### config.mk
export PLATFORM = ihp-sg13g2
export DESIGN_NAME = ama_riscv_spec_queue
export DESIGN_NICKNAME = d
export VERILOG_FILES = /design/src/rtl/ama_riscv_spec_queue.sv
export SDC_FILE = /design/constraint.sdc
export NUM_CORES = 1
export LEC_CHECK = 0
export BUFFER_PORTS_ARGS = -buffer_cell sg13g2_buf_4
export CAP_MARGIN = 15
export CORE_MARGIN = 18
export CORE_UTILIZATION = 40
export CTS_BUF_LIST = sg13g2_buf_4
export DETAILED_ROUTE_END_ITERATION = 10
export PLACE_DENSITY = 0.57
export SYNTH_ARGS = -nofsm -noshare
export SYNTH_HDL_FRONTEND = slang
export SYNTH_SLANG_ARGS = --single-unit
### constraint.sdc
create_clock -name clk -period 2.95 [get_ports clk]
set_input_delay 0.59 -clock clk [delete_from_list [all_inputs] [get_ports clk]]
set_output_delay 0.59 -clock clk [all_outputs]
set_load 0.05 [all_outputs]
### src/rtl/ama_riscv_spec_queue.sv
// In-order speculation queue tracking predicted branches from decode to execute.
// Optional hit/miss/flush statistics are enabled with `define AMA_RISCV_SPEC_STATS_EN.
module ama_riscv_spec_queue #(
  parameter int DEPTH = 4,
  parameter int PC_W  = 32
) (
  input  logic                         clk,
  input  logic                         rst,
  input  logic                         enq_valid,
  input  logic [PC_W-1:0]              enq_pc,
  input  logic                         enq_pred,
  output logic                         enq_ready,
  input  logic                         res_valid,
  input  logic [PC_W-1:0]              res_pc,
  input  logic                         res_outcome,
  output logic                         hit,
  output logic                         wrong,
  output logic [PC_W-1:0]              cp_pc,
  output logic                         cp_taken,
  output logic                         spec_active,
  output logic [$clog2(DEPTH+1)-1:0]   count,
  output logic                         proto_err
`ifdef AMA_RISCV_SPEC_STATS_EN
  ,
  output logic [31:0]                  stat_hit,
  output logic [31:0]                  stat_miss,
  output logic [31:0]                  stat_flushed
`endif
);

  localparam int CNT_W = $clog2(DEPTH + 1);
  localparam int PTR_W = (DEPTH > 1) ? $clog2(DEPTH) : 1;

  if (DEPTH < 2 || (DEPTH & (DEPTH - 1)) != 0) begin : g_bad_depth
    $error("ama_riscv_spec_queue: DEPTH must be a power of 2 and >= 2");
  end

  typedef enum logic [1:0] {IDLE, SPEC, FLUSH} state_t;

  state_t            state_q;
  logic [CNT_W-1:0]  count_q, count_d;
  logic [PTR_W-1:0]  rd_q, wr_q;
  logic              proto_err_q;
  logic [PC_W-1:0]   pc_mem   [DEPTH];
  logic              pred_mem [DEPTH];

  logic head_valid, resolve, enq_fire;

  always_comb begin
    // NOTE: every always_comb output gets a default first so no path leaves it unassigned (no latch).
    head_valid  = (count_q != '0);
    cp_pc       = head_valid ? pc_mem[rd_q] : '0;
    resolve     = res_valid && head_valid && (res_pc == cp_pc);
    hit         = resolve && (res_outcome == pred_mem[rd_q]);
    wrong       = resolve && !hit;
    cp_taken    = resolve && res_outcome;
    enq_ready   = (count_q != CNT_W'(DEPTH)) && (state_q != FLUSH);
    enq_fire    = enq_valid && enq_ready;
    count_d     = count_q;
    if (enq_fire && !hit) count_d = count_q + CNT_W'(1);
    if (hit && !enq_fire) count_d = count_q - CNT_W'(1);
  end

  assign spec_active = head_valid;
  assign count       = count_q;
  assign proto_err   = proto_err_q;

  // NOTE: storage is deliberately not reset; count/pointers alone define which entries are live.
  always_ff @(posedge clk) begin
    if (enq_fire && !wrong) begin
      pc_mem[wr_q]   <= enq_pc;
      pred_mem[wr_q] <= enq_pred;
    end
  end

  // NOTE: sequential state uses non-blocking assignments so all registers update from pre-edge values.
  always_ff @(posedge clk) begin
    if (rst) begin
      state_q     <= IDLE;
      count_q     <= '0;
      rd_q        <= '0;
      wr_q        <= '0;
      proto_err_q <= 1'b0;
    end else begin
      if (res_valid && head_valid && !resolve) proto_err_q <= 1'b1;
      if (wrong) begin
        // Mispredict discards the head and everything younger, including a same-cycle enqueue.
        count_q <= '0;
        rd_q    <= '0;
        wr_q    <= '0;
        state_q <= FLUSH;
      end else begin
        count_q <= count_d;
        if (enq_fire) wr_q <= wr_q + PTR_W'(1);
        if (hit)      rd_q <= rd_q + PTR_W'(1);
        case (state_q)
          IDLE:    if (enq_fire) state_q <= SPEC;
          SPEC:    if (count_d == '0) state_q <= IDLE;
          FLUSH:   state_q <= IDLE;
          default: state_q <= IDLE;
        endcase
      end
    end
  end

`ifdef AMA_RISCV_SPEC_STATS_EN
  logic [31:0] stat_hit_q, stat_miss_q, stat_flushed_q;
  logic [32:0] flushed_sum;

  assign flushed_sum = {1'b0, stat_flushed_q} + 33'(count_q - CNT_W'(1));

  always_ff @(posedge clk) begin
    if (rst) begin
      stat_hit_q     <= '0;
      stat_miss_q    <= '0;
      stat_flushed_q <= '0;
    end else begin
      if (hit && stat_hit_q != '1) stat_hit_q <= stat_hit_q + 32'd1;
      if (wrong) begin
        if (stat_miss_q != '1) stat_miss_q <= stat_miss_q + 32'd1;
        stat_flushed_q <= flushed_sum[32] ? '1 : flushed_sum[31:0];
      end
    end
  end

  assign stat_hit     = stat_hit_q;
  assign stat_miss    = stat_miss_q;
  assign stat_flushed = stat_flushed_q;
`endif

endmodule

==> impl_metrics.yaml, run 1 <==
placed_design:
  post-place-cells: 932
  dpl_worst_slack_ps: 164.1
  place_congestion: 0.5006
  post-dp-hpwl_microns: 25380
  numPortBuffers: 110
  place_area_sq_um: 16870
final_layout:
  area_growth_pct: 23.38
  antennaDiodeCount: 0
  layoutNonFillerInstCount: 1024
  drive_above_1_share: 0.2197
  final_area_sq_um: 18050
  fill_cells: 2057
  nets: 1080
sta:
  finalMaxSlewViolations: 0
  relSlewSlack: 0.9060
  fin_tns_setup_ps: 0
  worst_slack_ps: 123.0
  finalCritPeriodShare: 0.9583
  setup_viol: 0
  period_minus_slack_ps: 2827
  hold_ws_ps: 304.2
  fmax_ghz: 0.3537
  drv_fanout: 1
  worst_pin_slew_ps: 235.7
  rsz0062_at_grt: "true"
  timing_hold_violations_final: 0
  skew_ps: 11.73
cts:
  cts_tree: "done"
  clock-root-buffer: "buf_4"
  numClockSinks: 144
  clk_pin_slew_ps: 40
  h-tree-depth: 5
  numCtsBuffers: 49
  clock_latency_ps: 390
  clockBufferDepth: 3
  hold_buffers: 0
drt:
  wl_per_cell_microns: 31.19
  via_per_inst: 5.694
  ant_nets: 0
  route.detailed.drc: 0
  drtPass1Iterations: 4
  drt_iter0_markers: 265
  wl_microns: 31940
  num_vias: 5831
pwr:
  pwr-share-clk: 0.179
  switchingPower_mw: 1.483
  ir_worst_vdd_mv: 5.613
  power_density_nw_per_um2: 357.4
  p_int_mw: 4.969
  p_leak_nw: 1236
  switching_share: 0.2298
  seqPwrFrac: 0.598
  combinationalPowerShare: 0.223
floorplanning:
  dieHeight_microns: 227.3
  rows: 50
  start_util: 0.4062
  tap-cell-count: 0
  core_sq_um: 36020
  fp.dieArea_sq_um: 51640
  ioPinCount: 111
  die-width_microns: 227.3
global_route:
  grt_pass1_vias: 6355
  antenna_found_initial: 0
  grt_max_degree: 17
  groute.usage.overall: 0.08239
  grt_pass1_wl_microns: 47400
  grt_overflow: 0
run_status:
  status: "finished with violations"
  violations: "fanout limit"
yosys:
  ys.flop_type: "dfrbpq_1"
  avgSynthCellArea_sq_um: 22.20
  yosysSeqAreaShare: 0.4822
  ys_types: 39
  postSynthCellCount: 659
  ys_warn_count: 1
  syn_area_sq_um: 14630
  ys_seq_elements: 144
worst_hold_path:
  hold_depth: 2
  worstHoldStart: "proto_err"
  hp-class: "reg2reg"
  whs_endpoint: "proto_err"
critical_path:
  path_class: "reg2out"
  r2r-end: "pc_mem[1][24]"
  crit_path_max_fanout: 8
  rrSetupSlack_ps: 400
  worst-r2r-cell-count: 16
  cp.arrival_ps: 2240
  cp.required_ps: 2360
  startpoint_type: "register"
  worstSetupEndpointType: "primary output"
job:
  drv_cap: 0
-- cell type report --
class | instances | area, sq um | share of cell area
Sequential cell | 144 | 7060 | 0.3911
Tie cell | 144 | 1045 | 0.05790
Multi-Input combinational cell | 434 | 6305 | 0.3493
Inverter | 36 | 206.8 | 0.01146
Clock buffer | 49 | 711.2 | 0.03940
Clock inverter | 16 | 87.09 | 0.004825
Timing Repair Buffer | 201 | 2636 | 0.1460
-- state kept, by name, summed over array words and instances (netlist names), named ones only --
name and cells:
pc_mem 128, pred_mem 4, count 3, rd_q 2
state_q 2, wr_q 2, proto_err 1
-- critical path, stage by stage (launching register included) --
cell and delay (ps):
dfrbpq_2 230, buf_16 100, buf_8 90, inv_2 60
buf_4 130, mux2_1 180, a22oi_1 120, nand4_1 160
nor4_2 140, buf_2 140, nand3_1 90, buf_4 100
or2_1 140, inv_2 70, buf_8 100
-- through the flow --
step	utilization	total power, mW
3_5_place_dp	0.4684	5.317
6_report	0.5012	6.452
5_1_grt	0.5012	6.736
2_1_floorplan	-	4.847
4_1_cts	0.4931	6.469
3_3_place_gp	0.4684	5.279
-- how the worst max path moves through the flow --
stage          endpoint  cells past startpoint        from
4_1_cts           wrong                     14    register
2_1_floorplan     wrong                     12    count[2]
5_1_grt             hit                     14    register
6_report            hit                     14    register
3_5_place_dp   cp_taken                     12    register
3_3_place_gp   cp_taken                     10  res_pc[25]
-- cells in the mapped netlist, types with 2 or more instances --
master	count	area, sq um
mux2_1	165	2994
dfrbpq_1	144	7054
nor2_1	39	283.0
inv_1	33	179.6
and2_1	27	244.9
mux4_1	25	952.6
a21oi_1	21	190.5
a22oi_1	20	217.0
o21ai_1	20	181.4
nor3_1	19	172.4
nand2_1	18	130.6
buf_8	15	353.8
buf_16	12	544.3
nor2b_1	12	108.9
nand3_1	11	99.79
nand4_1	8	87.09
nand2b_1	7	63.50
xnor2_1	7	101.6
buf_1	6	43.55
buf_4	6	87.09
nor4_1	6	65.32
a221oi_1	5	72.58
buf_2	5	45.36
and3_1	4	50.80
or2_1	4	36.29
nand3b_1	3	38.10
xor2_1	3	43.55
inv_2	2	14.52
nor4_2	2	43.55
-- power by group through the flow --
stage	clock network, mW	logic (mW)	registers, mW
2_1_floorplan	0	1.06	3.78
4_1_cts	1.17	1.44	3.87
5_1_grt	1.26	1.55	3.92
3_5_place_dp	0	1.42	3.90
3_3_place_gp	0	1.40	3.88
6_report	1.15	1.44	3.86
-- placed cells by master (no fill, tap or decap), types with 3 or more instances in the layout --
cell type | netlist | final
nand3_1 | 11 | 11
nand3b_1 | 3 | 3
nor3_1 | 19 | 19
mux4_1 | 25 | 25
buf_8 | 15 | 16
or2_1 | 4 | 4
dfrbpq_1 | 144 | 141
nor4_2 | 2 | 3
dfrbpq_2 | 0 | 3
buf_4 | 6 | 163
inv_1 | 33 | 48
a21oi_1 | 21 | 21
o21ai_1 | 20 | 20
a22oi_1 | 20 | 20
nor2b_1 | 12 | 12
nor4_1 | 6 | 5
inv_2 | 2 | 3
a221oi_1 | 5 | 5
buf_2 | 5 | 28
xor2_1 | 3 | 3
nand4_1 | 8 | 8
and3_1 | 4 | 4
nand2b_1 | 7 | 7
mux2_1 | 165 | 165
and2_1 | 27 | 27
nand2_1 | 18 | 18
tiehi | 1 | 144
xnor2_1 | 7 | 7
buf_1 | 6 | 42
nor2_1 | 39 | 38
-- cell families after synthesis --
| family | count (synthesis) | synth area share |
|---|---|---|
| buf+inv | 80 | 0.08743 |
| other cells | 1 | 0.0004961 |
| flops | 144 | 0.4822 |
| xor+xnor | 10 | 0.009921 |
| compound gates | 68 | 0.04707 |
| mux | 191 | 0.2711 |
| simple gates | 165 | 0.1018 |
-- metal layers --
metal   vias up  part of all wire  routed length (microns)  global-route usage
Metal1     3074                 -                        -                   -
Metal2     2652              0.51                    16380              0.1946
Metal3      103              0.45                    14530              0.1380
Metal4        2             0.032                     1018            0.002973
Metal5        -           0.00047                       15                   0
-- what timing repair did --
| action | 4_1_cts | 5_1_grt |
|---|---|---|
| setup buffers | 10 | 17 |
| pin swaps | 5 | 19 |
| gates resized for setup | 3 | 26 |
| endpoints found under the setup margin | 3 | 3 |
| cloned | 0 | 0 |
(Power assumes the default switching activity.)
==> inputs of run 2 (changes only) <==
==> constraint.sdc (replaced) <==
create_clock -name clk -period 2.95 [get_ports clk]
set_input_delay 0.59 -clock clk [delete_from_list [all_inputs] [get_ports clk]]
set_output_delay 0.59 -clock clk [all_outputs]
set_load 0.1 [all_outputs]
==> run 2 against run 1 <==
  * The flow still finishes with violations (fanout limit)
  * Clock-buffer cell count is the same
  * Clock power is essentially flat
  * Core utilization is essentially flat
  * Worst setup slack lost 77 ps
  * Cell count shrank 0.39%
  * Total power grew 2.9%
  * Wire length shrank 0.71%
  * Design area is essentially flat
  * Clock skew shrank 0.90 ps
  * Critical endpoint unchanged
  * Largest cell class unchanged
  * Highest routed layer unchanged
==> impl_metrics.yaml, run 2 (same netlist as run 1, synthesis figures left out) <==
cts:
  h-tree-depth: 5
  clockBufferDepth: 3
  clock_latency_ps: 390
  hold_buffers: 0
  clock-root-buffer: "buf_4"
  numClockSinks: 144
  numCtsBuffers: 49
  clk_pin_slew_ps: 40
  cts_tree: "done"
run_status:
  violations: "fanout limit"
  status: "finished with violations"
floorplanning:
  tap-cell-count: 0
  rows: 50
  core_sq_um: 36020
  ioPinCount: 111
  dieHeight_microns: 227.3
  start_util: 0.4062
  fp.dieArea_sq_um: 51640
  die-width_microns: 227.3
critical_path:
  worstSetupEndpointType: "primary output"
  slowest_stage: "dfrbpq_2"
  worst-r2r-cell-count: 17
  worst-path-stages: 14
  startpoint_type: "register"
  path_class: "reg2out"
  crit_path_max_fanout: 8
  critPathTopFamily: "buffers and inverters"
  r2r-end: "pc_mem[2][1]"
  critPathBufInv: 8
  slowest_delay_ps: 220
  r2r-start: "count[1]"
  cp.required_ps: 2360
  cp.arrival_ps: 2310
  rrSetupSlack_ps: 300
  path_cells: "buf_8 -> buf_8 -> inv_2 -> buf_4 -> mux2_1 -> a22oi_1 -> nand4_1 -> nor4_2 -> buf_2 -> nand3_1 -> buf_2 -> or2_1 -> inv_4 -> buf_16"
  setup.worst_path.end: "hit"
sta:
  drv_fanout: 1
  hold_ws_ps: 303.8
  relSlewSlack: 0.8459
  finalMaxSlewViolations: 0
  timing_hold_violations_final: 0
  finalCritPeriodShare: 0.9843
  setup_viol: 0
  rsz0062_at_grt: "true"
  period_minus_slack_ps: 2904
  skew_ps: 10.83
  fmax_ghz: 0.3444
  worst_pin_slew_ps: 386.4
worst_hold_path:
  hold_depth: 2
  hp-class: "reg2reg"
final_layout:
  nets: 1076
  largest_reg_flops: 128
  final_cell_mix: "mux2_1 (165), buf_4 (164), tiehi (144), dfrbpq_1 (142), inv_1 (48)"
  antennaDiodeCount: 0
  drive_above_1_share: 0.2118
  area_growth_pct: 23.30
  final_common_cell: "mux2_1"
  fill_cells: 2049
  regMostFlops: "pc_mem"
  seq_area_sq_um: 7058
  multiInputGateArea_sq_um: 6307
pwr:
  power_mw: 6.637
  power_density_nw_per_um2: 367.9
  p_leak_nw: 1238
  ir_worst_vdd_mv: 6.053
global_route:
  grt_pass1_wl_microns: 47100
  grt_overflow: 0
  antenna_found_initial: 0
  grt_pass1_vias: 6244
  groute.usage.overall: 0.08198
  grt_max_degree: 17
placed_design:
  place_congestion: 0.5089
  numPortBuffers: 110
  post-dp-hpwl_microns: 25150
drt:
  num_vias: 5815
  route.detailed.drc: 0
  wl_per_cell_microns: 31.09
  drtPass1Iterations: 4
  ant_nets: 0
  drt_iter0_markers: 256
  wl_microns: 31710
  via_per_inst: 5.701
job:
  drv_cap: 0
==> run 2: cell types whose count changed in the layout (fill, tap and decap cells not counted), sizes merged <==
cell,delta
buf,-4
==> run 2: report_power, final <==
part | internal, mW | switching, mW | total (mW)
clock | 0.622 | 0.536 | 1.16
sequential | 3.58 | 0.288 | 3.86
combinational | 0.773 | 0.840 | 1.61
==> run 2: per-stage QoR <==
stage | std cells | setup TNS (ps) | worst slack, ps | area, sq um | utilization
floorplan | 802 | 0 | 10.01 | 15670 | -
global placement | 931 | 0 | 135.4 | 16840 | 0.4676
detailed placement | 931 | 0 | 116.7 | 16840 | 0.4676
CTS | 1003 | 0 | 0.4801 | 17820 | 0.4948
global route | 1020 | -337.0 | -139.4 | 18040 | 0.5009
finish | 1020 | 0 | 46.37 | 18040 | 0.5009
==> run 2: metal layers <==
metal,vias to the layer above,track usage,routed length (microns)
Metal1,3065,-,-
Metal2,2642,0.1964,16390
Metal3,102,0.1363,14360
Metal4,6,0.001444,887
Metal5,-,0,69
==> run 2: worst reg2reg max path, stage by stage (launching register included) <==
cell	delay, ps
dfrbpq_1	250
nor3_2	190
inv_4	100
buf_1	150
buf_1	150
and2_1	110
and3_1	90
a221oi_1	170
a221oi_1	80
buf_2	110
nand4_1	50
or2_2	130
buf_1	90
buf_1	70
nand3_1	320
buf_8	190
buf_1	120
mux2_1	150
==> run 2: area by class of cell <==
| type | count | share of cell area |
|---|---|---|
| tie | 144 | 0.05793 |
| clock buffer | 49 | 0.03942 |
| clock inverter | 16 | 0.004828 |
| timing repair buffer | 197 | 0.1451 |
| inverter | 36 | 0.01187 |
| sequential | 144 | 0.3912 |
| multi-input combinational | 434 | 0.3496 |
==> run 2: what timing repair did <==
item / in CTS / in global routing
endpoints found under the hold margin: 0 / 0
setup buffers: 7 / 17
gates resized for setup: 24 / 12
pin swaps: 8 / 12
endpoints found under the setup margin: 3 / 3
==> run 2: worst min-delay path by stage <==
stage	start	to	slack, ps
final	proto_err	proto_err	300
after floorplan	rd_q[1]	register	290
after global placement	proto_err	proto_err	290
after detailed placement	proto_err	proto_err	290
after CTS	proto_err	proto_err	300
after global routing	rst	rd_q[1]	290
==> inputs of run 3 (changes only) <==
--- a/config.mk
+++ b/config.mk
@@ -8,10 +8,10 @@
 export BUFFER_PORTS_ARGS = -buffer_cell sg13g2_buf_4
 export CAP_MARGIN = 15
 export CORE_MARGIN = 18
-export CORE_UTILIZATION = 40
+export CORE_UTILIZATION = 25
 export CTS_BUF_LIST = sg13g2_buf_4
 export DETAILED_ROUTE_END_ITERATION = 10
-export PLACE_DENSITY = 0.57
+export PLACE_DENSITY = 0.39
 export SYNTH_ARGS = -nofsm -noshare
 export SYNTH_HDL_FRONTEND = slang
 export SYNTH_SLANG_ARGS = --single-unit
==> run 3 against run 2 <==
  * The run still ends with fanout limit unresolved
  * Wire length increased by 11%
  * Hold slack got worse by 15 ps
  * Die area increased by 50%
  * Clock-buffer cell count unchanged
  * Core utilization decreased by 19 points
  * Non-clock buffer count increased by 4
  * Sequential cell count unchanged
  * First-iteration DRC count increased by 2.0%
  * Largest cell class unchanged
  * Highest routed layer is now Metal4
==> impl_metrics.yaml, run 3 (same netlist as run 1, synthesis figures left out) <==
run_status:
  status: "finished with violations"
  violations: "fanout limit"
critical_path:
  crit_path_max_fanout: 8
  cp.arrival_ps: 2290
  startpoint_type: "register"
  cp.required_ps: 2360
  worstSetupEndpointType: "primary output"
  path_class: "reg2out"
sta:
  period_minus_slack_ps: 2877
  skew_ps: 12.82
  finalMaxSlewViolations: 0
  worst_pin_slew_ps: 283.1
  relSlewSlack: 0.8871
  rsz0062_at_grt: "true"
  fin_tns_setup_ps: 0
  drv_fanout: 1
  fmax_ghz: 0.3475
  hold_ws_ps: 288.6
  setup_viol: 0
  finalCritPeriodShare: 0.9754
  timing_hold_violations_final: 0
cts:
  clk_pin_slew_ps: 40
  h-tree-depth: 5
  clockBufferDepth: 3
  numClockSinks: 144
  cts_tree: "done"
  clock_latency_ps: 400
  clock-root-buffer: "buf_4"
  numCtsBuffers: 49
drt:
  wl_metal2_microns: 17890
  num_vias: 5680
  wl_microns: 35120
  drtPass1Iterations: 4
  wl_metal3_microns: 17010
  route.detailed.drc: 0
  via_per_inst: 5.547
  ant_nets: 0
  route.metal4.wl_microns: 224
  wl_per_cell_microns: 34.30
  drt_iter0_markers: 261
floorplanning:
  ioPinCount: 111
  core_sq_um: 57500
  rows: 63
  tap-cell-count: 0
  start_util: 0.2545
  die-width_microns: 277.9
  dieHeight_microns: 277.9
  fp.dieArea_sq_um: 77240
placed_design:
  place_congestion: 0.4908
  post-dp-hpwl_microns: 27840
  numPortBuffers: 110
worst_hold_path:
  hp-class: "reg2reg"
global_route:
  grt_max_degree: 17
  grt_overflow: 0
  grt_pass1_wl_microns: 50610
  grt_pass1_vias: 6333
  groute.usage.overall: 0.06069
  antenna_found_initial: 0
pwr:
  switchingPower_mw: 1.677
  seqPwrFrac: 0.578
  pwr-share-clk: 0.176
  p_leak_nw: 2560
  power_density_nw_per_um2: 366.8
  switching_share: 0.2519
  p_int_mw: 4.979
  ir_worst_vdd_mv: 2.589
  combinationalPowerShare: 0.246
job:
  drv_cap: 0
final_layout:
  final_cell_mix: "mux2_1 (165), buf_4 (165), tiehi (144), dfrbpq_1 (142), buf_1 (49)"
  drive_above_1_share: 0.2139
  nets: 1080
  area_growth_pct: 24.06
  largest_reg_flops: 128
  antennaDiodeCount: 0
  regMostFlops: "pc_mem"
==> run 3: changes by cell type in the layout (fill, tap and decap cells not counted), sizes merged <==
| cell | before | now |
|---|---|---|
| buf | 246 | 250 |
==> run 3: through the flow <==
step / power [mW] / cells / instance area [sq um] / worst slack, ps / util
2_1_floorplan: 5.029 / 802 / 15670 / 10.01 / -
3_3_place_gp: 5.535 / 932 / 16880 / 196.3 / 0.2936
3_5_place_dp: 5.521 / 932 / 16880 / 168.4 / 0.2936
4_1_cts: 6.723 / 1021 / 18020 / 2.201 / 0.3133
5_1_grt: 6.995 / 1024 / 18150 / -119.6 / 0.3157
6_report: 6.659 / 1024 / 18150 / 72.56 / 0.3157
==> run 3: layout make-up <==
class,count,area (sq um)
fillers,3799,39350
tie cells,144,1045
flip-flops and latches,144,7058
clock inverters,16,87.09
multi-input cells,434,6314
inverters,36,206.8
repair buffers,201,2729
clock buffers,49,711.2
==> run 3: path summary, 6_finish.rpt <==
check                  from  slack, ps  cells after the start         to
hold / removal    proto_err        290                      2  proto_err
setup reg to reg   register        220                     21   register
setup / recovery   register         70                     13        hit
hold reg to reg   proto_err        290                      2  proto_err
==> run 3: timing repair <==
| action | CTS | global route |
|---|---|---|
| pin swaps | 14 | 12 |
| setup buffers | 24 | 9 |
| hold buffers | 0 | 0 |
| gates resized for setup | 26 | 15 |
| setup endpoints to repair | 3 | 8 |
==> run 3: power groups by stage <==
stage / sequential [mW] / combinational [mW] / clock (mW)
5_1_grt: 3.92 / 1.77 / 1.31
2_1_floorplan: 3.79 / 1.23 / 0
4_1_cts: 3.86 / 1.65 / 1.21
6_report: 3.85 / 1.64 / 1.17
3_5_place_dp: 3.89 / 1.63 / 0
3_3_place_gp: 3.90 / 1.63 / 0
==> run 3: metal layers <==
layer / GRT usage / vias to the layer above / part of all wire
Metal2: 0.1384 / 2572 / 0.51
Metal4: 0.0006717 / 0 / 0.0064
Metal5: 0 / - / 0
Metal1: - / 3074 / -
Metal3: 0.1066 / 34 / 0.48
==> run 3: critical path, stage by stage (launching register included) <==
cell      delay, ps
dfrbpq_1        190
buf_8           100
buf_16           80
buf_8            80
mux2_1          170
a22oi_1         110
nand4_1         130
or4_1           270
a221oi_1        230
nand3_1         140
buf_4           110
or2_1           130
inv_2            60
buf_8           110
